### config.mk
export PLATFORM = ihp-sg13g2
export DESIGN_NAME = uart_io_arbiter
export DESIGN_NICKNAME = d
export VERILOG_FILES = /design/src/rtl/uart_io_arbiter.sv
export SDC_FILE = /design/constraint.sdc
export NUM_CORES = 1
export LEC_CHECK = 0
export BUFFER_PORTS_ARGS = -buffer_cell sg13g2_buf_4
export CORE_ASPECT_RATIO = 1.2
export CORE_MARGIN = 22
export CORE_UTILIZATION = 45
export CTS_BUF_LIST = sg13g2_buf_16
export CTS_CLUSTER_DIAMETER = 50
export CTS_CLUSTER_SIZE = 4
export DETAILED_ROUTE_END_ITERATION = 10
export PLACE_DENSITY = 0.69
export SYNTH_ARGS = -nofsm -noshare
export SYNTH_HDL_FRONTEND = slang
export SYNTH_SLANG_ARGS = --single-unit
### constraint.sdc
create_clock -name clk -period 1.3 [get_ports clk]
set_input_delay 0.065 -clock clk [delete_from_list [all_inputs] [get_ports clk]]
set_output_delay 0.065 -clock clk [all_outputs]
set_load 0.01 [all_outputs]
### src/rtl/uart_io_arbiter.sv
// IO-bus front end for rs232_uart: port decode, one-entry TX pend register, round-robin TX sharing with a button echo path; UART_IO_TXCOUNT_EN adds a TX byte counter on ports 05/06.
// Latency: IO_read_data registered on the strobe edge; a TX grant drives uart_write_tx the following cycle.
// Backpressure: uart_tx_full stalls both sources, one cooldown cycle after every TX write, a proc write while pending is dropped (ovf).
module uart_io_arbiter #(
    parameter logic [7:0] UART_PORT = 8'h01,
    parameter logic [7:0] RXP_PORT  = 8'h02,
    parameter logic [7:0] TXB_PORT  = 8'h03,
    parameter logic [7:0] STAT_PORT = 8'h04
) (
    input  logic       clk,
    input  logic       reset,
    input  logic [7:0] IO_port_ID,
    input  logic [7:0] IO_write_data,
    input  logic       IO_write_strobe,
    input  logic       IO_read_strobe,
    output logic [7:0] IO_read_data,
    input  logic       dbg_echo,
    output logic [7:0] uart_tx_data,
    output logic       uart_write_tx,
    input  logic       uart_tx_full,
    input  logic [7:0] uart_rx_data,
    output logic       uart_read_ack,
    input  logic       uart_rx_present
);

    localparam logic [7:0] TXC_LO_PORT = 8'h05;
    localparam logic [7:0] TXC_HI_PORT = 8'h06;

    typedef enum logic [1:0] {E_IDLE, E_READ, E_HOLD} echo_state_t;

    echo_state_t state;
    logic [7:0]  pend_data;
    logic        pend_valid;
    logic [7:0]  echo_buf;
    logic        echo_valid;
    logic        ovf;
    logic        echo_drop;
    logic        rr_last;
    logic        cooldown;
    logic        dbg_sync1, dbg_sync2, dbg_prev;

    logic        rd_uart, wr_en, wr_uart, wr_stat;
    logic        echo_req, echo_busy, echo_take, drop_set;
    logic        tx_ok, grant_echo, grant_proc;
    logic [7:0]  rd_mux;

`ifdef UART_IO_TXCOUNT_EN
    logic [15:0] tx_count;
    logic [7:0]  tx_count_shadow;
`endif

    // A simultaneous read strobe wins; the write is discarded.
    assign rd_uart   = IO_read_strobe && (IO_port_ID == UART_PORT);
    assign wr_en     = IO_write_strobe && !IO_read_strobe;
    assign wr_uart   = wr_en && (IO_port_ID == UART_PORT);
    assign wr_stat   = wr_en && (IO_port_ID == STAT_PORT);

    assign echo_req  = dbg_sync2 && !dbg_prev;
    assign echo_busy = (state != E_IDLE);
    assign echo_take = (state == E_READ) && !rd_uart && uart_rx_present;
    assign drop_set  = (echo_req && (echo_busy || !uart_rx_present)) ||
                       ((state == E_READ) && !rd_uart && !uart_rx_present);

    // Both valid: serve the source that did not go last (rr_last 0 = proc).
    assign tx_ok      = !uart_tx_full && !cooldown;
    assign grant_echo = tx_ok && echo_valid && (!pend_valid || !rr_last);
    assign grant_proc = tx_ok && pend_valid && !grant_echo;

    // The pop must land on the same edge that captures the RX head.
    assign uart_read_ack = !reset && (rd_uart || echo_take);

    always_comb begin
        rd_mux = 8'h00;
        case (IO_port_ID)
            UART_PORT:   rd_mux = uart_rx_data;
            RXP_PORT:    rd_mux = {7'b0, uart_rx_present};
            TXB_PORT:    rd_mux = {7'b0, uart_tx_full | pend_valid};
            STAT_PORT:   rd_mux = {5'b0, echo_busy, echo_drop, ovf};
`ifdef UART_IO_TXCOUNT_EN
            TXC_LO_PORT: rd_mux = tx_count[7:0];
            TXC_HI_PORT: rd_mux = tx_count_shadow;
`endif
            default:     rd_mux = 8'h00;
        endcase
    end

    always_ff @(posedge clk) begin
        if (reset) begin
            IO_read_data  <= 8'h00;
            uart_tx_data  <= 8'h00;
            uart_write_tx <= 1'b0;
            pend_data     <= 8'h00;
            pend_valid    <= 1'b0;
            echo_buf      <= 8'h00;
            echo_valid    <= 1'b0;
            ovf           <= 1'b0;
            echo_drop     <= 1'b0;
            rr_last       <= 1'b0;
            cooldown      <= 1'b0;
            dbg_sync1     <= 1'b0;
            dbg_sync2     <= 1'b0;
            dbg_prev      <= 1'b0;
            state         <= E_IDLE;
        end else begin
            if (IO_read_strobe)
                IO_read_data <= rd_mux;

            dbg_sync1 <= dbg_echo;
            dbg_sync2 <= dbg_sync1;
            dbg_prev  <= dbg_sync2;

            uart_write_tx <= grant_echo || grant_proc;
            cooldown      <= grant_echo || grant_proc;
            if (grant_echo) begin
                uart_tx_data <= echo_buf;
                rr_last      <= 1'b1;
            end else if (grant_proc) begin
                uart_tx_data <= pend_data;
                rr_last      <= 1'b0;
            end

            // A write landing on the grant cycle refills the slot being drained.
            if (wr_uart && (!pend_valid || grant_proc)) begin
                pend_data  <= IO_write_data;
                pend_valid <= 1'b1;
            end else if (grant_proc) begin
                pend_valid <= 1'b0;
            end

            if (wr_uart && pend_valid && !grant_proc)
                ovf <= 1'b1;
            else if (wr_stat && IO_write_data[0])
                ovf <= 1'b0;

            if (drop_set)
                echo_drop <= 1'b1;
            else if (wr_stat && IO_write_data[1])
                echo_drop <= 1'b0;

            if (grant_echo)
                echo_valid <= 1'b0;

            case (state)
                E_IDLE: begin
                    if (echo_req && uart_rx_present)
                        state <= E_READ;
                end
                E_READ: begin
                    if (!rd_uart) begin
                        if (uart_rx_present) begin
                            echo_buf   <= uart_rx_data;
                            echo_valid <= 1'b1;
                            state      <= E_HOLD;
                        end else begin
                            state <= E_IDLE;
                        end
                    end
                end
                E_HOLD: begin
                    if (!echo_valid)
                        state <= E_IDLE;
                end
                default: state <= E_IDLE;
            endcase
        end
    end

`ifdef UART_IO_TXCOUNT_EN
    always_ff @(posedge clk) begin
        if (reset) begin
            tx_count        <= 16'h0000;
            tx_count_shadow <= 8'h00;
        end else begin
            if (wr_en && (IO_port_ID == TXC_LO_PORT))
                tx_count <= 16'h0000;
            else if (uart_write_tx)
                tx_count <= tx_count + 16'd1;
            // Reading the low byte freezes the high byte for a coherent 16-bit read.
            if (IO_read_strobe && (IO_port_ID == TXC_LO_PORT))
                tx_count_shadow <= tx_count[15:8];
        end
    end
`endif

endmodule

==> impl_metrics.env, run 1 <==
export IMPL_ir_worst_vdd_v=0.007620
export IMPL_tightestPinTransition_ns=0.2950
export IMPL_grt_max_degree=9
export IMPL_synthFlopType="dfrbpq_1"
export IMPL_hold_buffers=0
export IMPL_grt_usage_pct=5.914
export IMPL_p_seq_share_pct=53.7
export IMPL_port_buffers=48
export IMPL_antenna_found_initial=0
export IMPL_fmax_ghz=0.8733
export IMPL_r2r_end="pend_data[6]"
export IMPL_die_w_microns=126.6
export IMPL_nets=361
export IMPL_pwr_share_comb_pct=3.7
export IMPL_clk_path_buf_depth=2
export IMPL_cts_setup_buffers=0
export IMPL_start_util_pct=45.70
export IMPL_cts_sinks=43
export IMPL_multi_input_area_sq_um=1417
export IMPL_areaGrowthSynthToFinish_pct=39.96
export IMPL_ctsResizeCount=0
export IMPL_fill_cells=434
export IMPL_hp_start="reset"
export IMPL_outcome="complete, no violations"
export IMPL_ys_seq_elements=43
export IMPL_reg2reg_depth=5
export IMPL_die_area_sq_um=18130
export IMPL_max_stage_delay_ns=0.22
export IMPL_hold_depth=2
export IMPL_gpl_final_weighted_congestion=0.5279
export IMPL_synth_top_area_cell="dfrbpq_1"
export IMPL_drt_total_wl_microns=7220
export IMPL_critPathLaunch="IO_port_ID[4]"
export IMPL_drt_wirelength_per_cell_microns=21.68
export IMPL_rrSetupSlack_ns=0.26
export IMPL_yosysWarnings=1
export IMPL_root_buffer="buf_16"
export IMPL_grt_setup_unrepaired="no"
export IMPL_hold_worst_slack_ns=0.05623
export IMPL_grt_ovfl_total=0
export IMPL_h_tree_depth=3
export IMPL_synth_top_area_share_pct=57.14
export IMPL_p_per_area_nw_per_um2=651.6
export IMPL_vias_per_cell=5.123
export IMPL_numCtsBuffers=9
export IMPL_die_h_microns=143.2
export IMPL_report_final_slew_viol_count=0
export IMPL_diodes=0
export IMPL_grt_first_pass_wirelength_microns=11540
export IMPL_place_ws_ns=0.1478
export IMPL_crit_fanout=7
export IMPL_worst_clock_skew_ns=0.002478
export IMPL_drt_iter0_drc=71
export IMPL_worstHoldPathType="input pin to flop"
export IMPL_drt_first_pass_iters=4
export IMPL_intPower_mw=2.881
export IMPL_period_needed_ns=1.145
export IMPL_fin_crit_sh_pct=88.08
export IMPL_regArea_sq_um=2107
export IMPL_synth_most_common_cell="dfrbpq_1"
export IMPL_rows=26
export IMPL_crit_slowest_cell="or4_1"
export IMPL_vias=1706
export IMPL_syn_area_sq_um=3687
export IMPL_drv_fanout=0
export IMPL_power_frac_clock_pct=42.6
export IMPL_reg2reg_from="cooldown"
export IMPL_hold_viol=0
export IMPL_p_leak_nw=212.1
export IMPL_drive_above_1_share_pct=18.92
export IMPL_cp_start_kind="input pin"
export IMPL_clk_pin_slew_worst_paths_ns=0.02
export IMPL_synth_avg_cell_area_sq_um=16.31
export IMPL_yosysSeqAreaShare_pct=57.14
export IMPL_synth_area_leaders="dfrbpq_1 (57%), a21oi_1 (8.4%), nand2_1 (7.5%), nor2_1 (4.7%), a22oi_1 (3.8%)"
export IMPL_insertion_delay_ns=0.16
export IMPL_pin_count=49
export IMPL_slew_headroom_pct=88.24
export IMPL_cp_cell_sequence="buf_4, or4_1, nor4_2, buf_1, buf_1, a21oi_1, nor2_1, buf_4"
export IMPL_min_to="IO_read_data[3]"
export IMPL_ant_nets=0
export IMPL_cts_tree="built"
export IMPL_cp_end_kind="output port"
export IMPL_syn_inst=226
export IMPL_setup_slack_ns=0.1549
export IMPL_swShare_pct=14.30
export IMPL_finalSetupViolCount=0
export IMPL_switchingPower_mw=0.4808
export IMPL_tap_cells=0
export IMPL_cap_violations=0
export IMPL_path_buf_inv=4
export IMPL_yosysUniqueCellTypes=25
export IMPL_cp_required_ns=1.24
export IMPL_synthTopCellsByCount="dfrbpq_1 (43), nand2_1 (38), a21oi_1 (34)"
export IMPL_cp_arrival_ns=1.08
export IMPL_place_hpwl_microns=5922
export IMPL_grt_pass1_vias=1827
export IMPL_drc=0
export IMPL_setup_tns_ns=0
export IMPL_crit_type="input pin to output port"
export IMPL_critPathTopFamily="buffers and inverters"
export IMPL_core_area_sq_um=8067
flip-flops by register name (all words and copies together) (netlist names):
register	count
pend_valid	1
echo_drop	1
IO_read_data	8
echo_buf	8
ovf	1
pend_data	8
dbg_sync1	1
dbg_prev	1
uart_tx_data	8
echo_valid	1
cooldown	1
dbg_sync2	1
state	2
rr_last	1
placed cells by master, fill, tap and decap left out, drive strengths merged, types with 3 or more instances in the layout:
cell	count
buf	72
dfrbpq	43
tiehi	43
nand2	38
a21oi	34
nor2	24
inv	17
a22oi	13
nand2b	12
nor2b	9
nor3	6
o21ai	5
or2	3
nand3	3
a221oi	3
nor4	3
stage by stage:
step | util, % | power [mW] | cell area, sq um | std cells
6_report | 63.97 | 3.362 | 5160 | 333
5_1_grt | 63.97 | 3.445 | 5160 | 333
4_1_cts | 63.97 | 3.385 | 5160 | 333
3_5_place_dp | 58.57 | 1.942 | 4725 | 319
3_3_place_gp | 58.57 | 1.940 | 4725 | 319
2_1_floorplan | - | 1.869 | 3992 | 268
logic make-up (layout without fill, tap and decap cells):
| logic type | after synthesis | after routing | synth area share, % |
|---|---|---|---|
| buffers and inverters | 24 | 89 | 4.233 |
| other | 1 | 43 | 0.1969 |
| DFF | 43 | 43 | 57.14 |
| AOI/OAI and AO/OA | 55 | 55 | 14.60 |
| and+or+nand+nor | 102 | 102 | 23.33 |
| muxes | 1 | 1 | 0.4922 |
worst max path at each step:
stage | slack, ns | end | cells after the start
global placement | 0.17 | uart_read_ack | 8
detailed placement | 0.15 | IO_read_data[2] | 7
CTS | 0.15 | uart_read_ack | 8
finish | 0.15 | uart_read_ack | 8
global route | 0.07 | uart_read_ack | 8
floorplan | 0.37 | pend_data[0] | 5
area by class of cell:
cell class              instances  area share [%]
repair buffers                 63           15.96
tie cells                      43           6.048
clock buffers                   9           7.911
flip-flops and latches         43           40.82
inverters                      12           1.266
clock inverters                 5          0.5274
multi-input cells             158           27.46
routing by layer:
| metal | vias to the layer above | GRT usage [%] | routed length, microns |
|---|---|---|---|
| Metal5 | - | 0 | 0 |
| Metal3 | 10 | 8.314 | 2935 |
| Metal1 | 975 | - | - |
| Metal4 | 0 | 0 | 39 |
| Metal2 | 721 | 16.47 | 4245 |
power by group through the flow:
stage / logic, mW / registers (mW) / clock network (mW)
final: 0.124 / 1.81 / 1.43
after global routing: 0.137 / 1.81 / 1.50
after CTS: 0.122 / 1.81 / 1.46
after detailed placement: 0.122 / 1.82 / 0
after global placement: 0.119 / 1.82 / 0
after floorplan: 0.0493 / 1.82 / 0
Power figures use the tool's default switching activity.
==> run 2: changes to the inputs <==
- clock period: 1.3 -> 1.4 ns (I/O delays scaled with it)
==> run 2 against run 1 <==
  * Clock skew grew 0.0011 ns
  * Worst hold slack gained 0.0087 ns
  * Via count shrank 0.53%
  * Global-route usage is essentially flat
  * Setup slack gained 0.17 ns
  * Clock-buffer cell count is the same
  * Die area is the same
  * Design area shrank 0.60%
  * Critical path type is now flop to flop
  * Non-clock buffer count shrank 2
  * Final cell count shrank 0.60%
==> impl_metrics.env, run 2 (synthesis results as in run 1) <==
export IMPL_outcome="complete, no violations"
export IMPL_vias_per_cell=5.127
export IMPL_nets=359
export IMPL_setup_tns_ns=0
export IMPL_rrSetupSlack_ns=0.32
export IMPL_period_needed_ns=1.078
export IMPL_h_tree_depth=3
export IMPL_place_inst=317
export IMPL_wl_metal2_microns=4186
export IMPL_min_to="dbg_sync1"
export IMPL_cp_required_ns=1.43
export IMPL_die_h_microns=143.2
export IMPL_numCtsBuffers=9
export IMPL_grt_usage_pct=5.885
export IMPL_vias=1697
export IMPL_hp_start="dbg_echo"
export IMPL_reg2reg_depth=5
export IMPL_rows=26
export IMPL_drt_wirelength_per_cell_microns=21.77
export IMPL_cp_cell_sequence="nor2b_1, o21ai_1, nor2b_2, nand2_1, a21oi_1"
export IMPL_worstHoldPathType="input pin to flop"
export IMPL_grt_first_pass_wirelength_microns=11460
export IMPL_p_leak_nw=210.2
export IMPL_cp_end_kind="flop"
export IMPL_cts_tree="built"
export IMPL_final_area_sq_um=5129
export IMPL_multi_input_area_sq_um=1417
export IMPL_antenna_found_initial=0
export IMPL_hold_worst_slack_ns=0.06494
export IMPL_regArea_sq_um=2107
export IMPL_cts_sinks=43
export IMPL_crit_slowest_cell="nor2b_2"
export IMPL_slew_headroom_pct=88.54
export IMPL_port_buffers=48
export IMPL_layout_common_cells="buf_4 (48), dfrbpq_1 (43), tiehi (43)"
export IMPL_drt_total_wl_microns=7205
export IMPL_clk_path_buf_depth=2
export IMPL_r2r_end="pend_data[3]"
export IMPL_finalSetupViolCount=0
export IMPL_fill_cells=445
export IMPL_hold_buffers=0
export IMPL_diodes=0
export IMPL_grt_ovfl_total=0
export IMPL_insertion_delay_ns=0.16
export IMPL_grt_pass1_vias=1777
export IMPL_worst_clock_skew_ns=0.003535
export IMPL_path_buf_inv=0
export IMPL_drv_fanout=0
export IMPL_p_per_area_nw_per_um2=607.8
export IMPL_start_util_pct=45.70
export IMPL_drc=0
export IMPL_hold_viol=0
export IMPL_pin_count=49
export IMPL_grt_setup_unrepaired="no"
export IMPL_areaGrowthSynthToFinish_pct=39.12
export IMPL_ant_nets=0
export IMPL_max_stage_delay_ns=0.26
export IMPL_clk_pin_slew_worst_paths_ns=0.02
export IMPL_die_area_sq_um=18130
export IMPL_placed_area_sq_um=4694
export IMPL_fin_crit_sh_pct=77.02
export IMPL_drt_first_pass_iters=4
export IMPL_cap_violations=0
export IMPL_ir_worst_vdd_v=0.006560
export IMPL_fmax_ghz=0.9274
export IMPL_report_final_slew_viol_count=0
export IMPL_critPathTopFamily="simple AND/OR/NAND/NOR gates"
export IMPL_tightestPinTransition_ns=0.2872
export IMPL_root_buffer="buf_16"
export IMPL_layout_commonest_cell="buf_4"
export IMPL_gpl_final_weighted_congestion=0.5277
export IMPL_crit_type="flop to flop"
export IMPL_die_w_microns=126.6
export IMPL_cp_arrival_ns=1.11
export IMPL_ctsResizeCount=0
export IMPL_grt_max_degree=9
export IMPL_finalNonFillerCells=331
export IMPL_cts_setup_buffers=0
export IMPL_core_area_sq_um=8067
export IMPL_tap_cells=0
export IMPL_drive_above_1_share_pct=18.73
export IMPL_place_hpwl_microns=5832
export IMPL_metal4WireLength_microns=69
export IMPL_crit_fanout=8
export IMPL_reg2reg_from="echo_valid"
export IMPL_drt_iter0_drc=93
export IMPL_cp_start_kind="flop"
export IMPL_hold_depth=2
export IMPL_wl_metal3_microns=2949
export IMPL_power_total_mw=3.118
-- run 2: final cells by class --
cell class	count	share of cell area, %
inverter	12	1.273
multi-input combinational	158	27.63
clock inverter	5	0.5306
timing repair buffer	61	15.46
clock buffer	9	7.959
sequential	43	41.07
tie	43	6.084
-- run 2: worst max path at each step --
stage | from | endpoint | slack, ns | cells past startpoint
6_report | echo_valid | pend_data[3] | 0.32 | 5
5_1_grt | cooldown | pend_data[4] | 0.26 | 5
4_1_cts | cooldown | pend_data[3] | 0.32 | 5
3_5_place_dp | IO_port_ID[4] | IO_read_data[2] | 0.27 | 7
3_3_place_gp | IO_port_ID[4] | IO_read_data[2] | 0.30 | 7
2_1_floorplan | cooldown | pend_data[0] | 0.47 | 5
-- run 2: through the flow --
stage               worst slack, ns  utilization [%]
finish                       0.3217            63.59
detailed placement           0.2652            58.19
global route                 0.2599            63.59
global placement             0.2994            58.19
floorplan                    0.4653                -
CTS                          0.3187            63.59
-- run 2: power breakdown --
part / internal (mW) / switching (mW)
Clock: 0.943 / 0.384
Sequential: 1.68 / 0.00259
Combinational: 0.0564 / 0.0561
Total: 2.67 / 0.443
-- run 2: routing by layer --
layer,vias up,share of wire (%),GRT usage (%)
Metal3,24,41,8.274
Metal2,714,58,16.39
Metal4,0,0.96,0
Metal5,-,0,0
Metal1,959,-,-
==> run 3: changes to the inputs <==
- ABC_AREA: not set -> 1
- clock period: 1.4 -> 1 ns (I/O delays scaled with it)
==> run 3 against run 2 <==
  * Sequential power is 40% higher
  * Routed wire length increased by 2.7%
  * Setup slack worse by 0.22 ns
  * Maximum frequency grew 20%
  * Register-to-register slack lost 0.22 ns
  * Clock-buffer cell count stayed put
  * Global-route usage down 0.20 points
  * Via count grew 5.5%
  * Critical path depth stayed put
  * Critical path type unchanged
==> impl_metrics.env, run 3 <==
export IMPL_vias=1790
export IMPL_place_hpwl_microns=6130
export IMPL_die_area_sq_um=18900
export IMPL_numCtsBuffers=9
export IMPL_hold_worst_slack_ns=0.04165
export IMPL_gpl_final_weighted_congestion=0.5168
export IMPL_grt_ovfl_total=0
export IMPL_yosysUniqueCellTypes=24
export IMPL_final_core_utilization_pct=65.25
export IMPL_cp_required_ns=1.04
export IMPL_drc=0
export IMPL_diodes=0
export IMPL_synth_avg_cell_area_sq_um=16.48
export IMPL_grt_max_degree=9
export IMPL_yosysWarnings=1
export IMPL_drive_above_1_share_pct=30.88
export IMPL_grt_setup_unrepaired="no"
export IMPL_h_tree_depth=3
export IMPL_drt_total_wl_microns=7401
export IMPL_worst_clock_skew_ns=0.001270
export IMPL_hold_buffers=0
export IMPL_rows=26
export IMPL_report_final_slew_viol_count=0
export IMPL_fmax_ghz=1.113
export IMPL_synthTopCellsByCount="dfrbpq_1 (43), nand2_1 (29), a21oi_1 (24)"
export IMPL_drt_wirelength_per_cell_microns=20.97
export IMPL_final_area_sq_um=5449
export IMPL_finalSetupViolCount=0
export IMPL_top_layer_used="Metal5"
export IMPL_hold_viol=0
export IMPL_wl_metal2_microns=4217
export IMPL_crit_slowest_cell="dfrbpq_1"
export IMPL_p_per_area_nw_per_um2=808.7
export IMPL_cts_tree="built"
export IMPL_crit_path_frequent_cell="o21ai_1"
export IMPL_grt_pass1_vias=1872
export IMPL_die_h_microns=146.3
export IMPL_syn_area_sq_um=3923
export IMPL_cts_sinks=43
export IMPL_die_w_microns=129.2
export IMPL_tap_cells=0
export IMPL_pin_count=49
export IMPL_areaGrowthSynthToFinish_pct=38.90
export IMPL_drv_fanout=0
export IMPL_tightestPinTransition_ns=0.2238
export IMPL_drt_iter0_drc=75
export IMPL_cp_cell_sequence="o21ai_1, inv_2, buf_8, o21ai_1, a21oi_1"
export IMPL_cp_arrival_ns=0.93
export IMPL_layout_commonest_cell="buf_4"
export IMPL_synth_top_area_cell="dfrbpq_1"
export IMPL_cap_violations=0
export IMPL_wl_metal3_microns=3041
export IMPL_nets=381
export IMPL_max_stage_delay_ns=0.22
export IMPL_finalNonFillerCells=353
export IMPL_worstHoldPathType="input pin to flop"
export IMPL_synthFlopType="dfrbpq_1"
export IMPL_port_buffers=48
export IMPL_start_util_pct=46.98
export IMPL_place_inst=338
export IMPL_crit_type="flop to flop"
export IMPL_ir_worst_vdd_v=0.006781
export IMPL_p_leak_nw=215.9
export IMPL_antenna_found_initial=0
export IMPL_outcome="complete, no violations"
export IMPL_ant_nets=0
export IMPL_cp_end_kind="flop"
export IMPL_setup_tns_ns=0
export IMPL_root_buffer="buf_16"
export IMPL_synth_area_leaders="dfrbpq_1 (54%), nor2_2 (5.8%), a21oi_1 (5.6%), nand2_1 (5.4%), nand3_1 (4.6%)"
export IMPL_cp_start_kind="flop"
export IMPL_core_area_sq_um=8350
export IMPL_insertion_delay_ns=0.16
export IMPL_metal4WireLength_microns=129
export IMPL_clk_path_buf_depth=2
export IMPL_crit_fanout=8
export IMPL_period_needed_ns=0.8982
export IMPL_synth_most_common_cell="dfrbpq_1"
export IMPL_yosysSeqAreaShare_pct=53.70
export IMPL_syn_inst=238
export IMPL_fin_crit_sh_pct=89.82
export IMPL_grt_usage_pct=5.680
export IMPL_layout_common_cells="buf_4 (49), dfrbpq_1 (43), tiehi (43)"
export IMPL_vias_per_cell=5.071
export IMPL_grt_first_pass_wirelength_microns=11710
export IMPL_slew_headroom_pct=91.08
export IMPL_ys_seq_elements=43
export IMPL_synth_top_area_share_pct=53.70
export IMPL_drt_first_pass_iters=4
export IMPL_clk_pin_slew_worst_paths_ns=0.02
export IMPL_placed_area_sq_um=4999
run 3: worst paths after layout:
check,startpoint,end,slack [ns],cells after the start
setup / recovery,pend_valid,uart_tx_data[4],0.10,5
hold / removal,dbg_echo,dbg_sync1,0.04,2
setup reg to reg,pend_valid,uart_tx_data[4],0.10,5
hold reg to reg,dbg_sync1,dbg_sync2,0.26,1
run 3: stage by stage:
stage                     total power, mW  setup WS, ns
after floorplan                     2.453        0.1071
after global placement              2.553       0.06625
after detailed placement            2.554       0.05300
after CTS                           4.438       0.04561
after global routing                4.522      0.007465
final                               4.406        0.1018
run 3: layout make-up:
type / count / area, sq um
fillers: 436 / 2901
flip-flops and latches: 43 / 2107
multi-input cells: 170 / 1631
repair buffers: 69 / 880.0
clock buffers: 9 / 408.2
tie cells: 43 / 312.1
inverters: 14 / 83.46
clock inverters: 5 / 27.22
run 3: cell families after synthesis:
family                 count (synthesis)  synth area share, %
AO/OA/AOI/OAI                         55                14.24
AND/OR/NAND/NOR                      115                27.20
flip-flops                            43                53.70
other                                  1               0.1850
buffers and inverters                 24                4.672
run 3: worst max-delay path, delay by kind of cell (launching register included):
kind	cells	cell delay, ns
compound gates	3	0.34
buf+inv	2	0.22
flops	1	0.22
run 3: power by group:
group	internal (mW)	switching, mW
Combinational	0.0901	0.0920
Sequential	2.35	0.00554
Clock	1.32	0.546
run 3: what timing repair did:
item,CTS,global route
gates resized for setup,0,3
setup buffers,0,1
setup endpoints to repair,0,16
run 3: routing by layer:
metal   track usage [%]  vias up
Metal1                -     1020
Metal2            14.67      749
Metal3            8.656       19
Metal5                0        -
Metal4                0        2
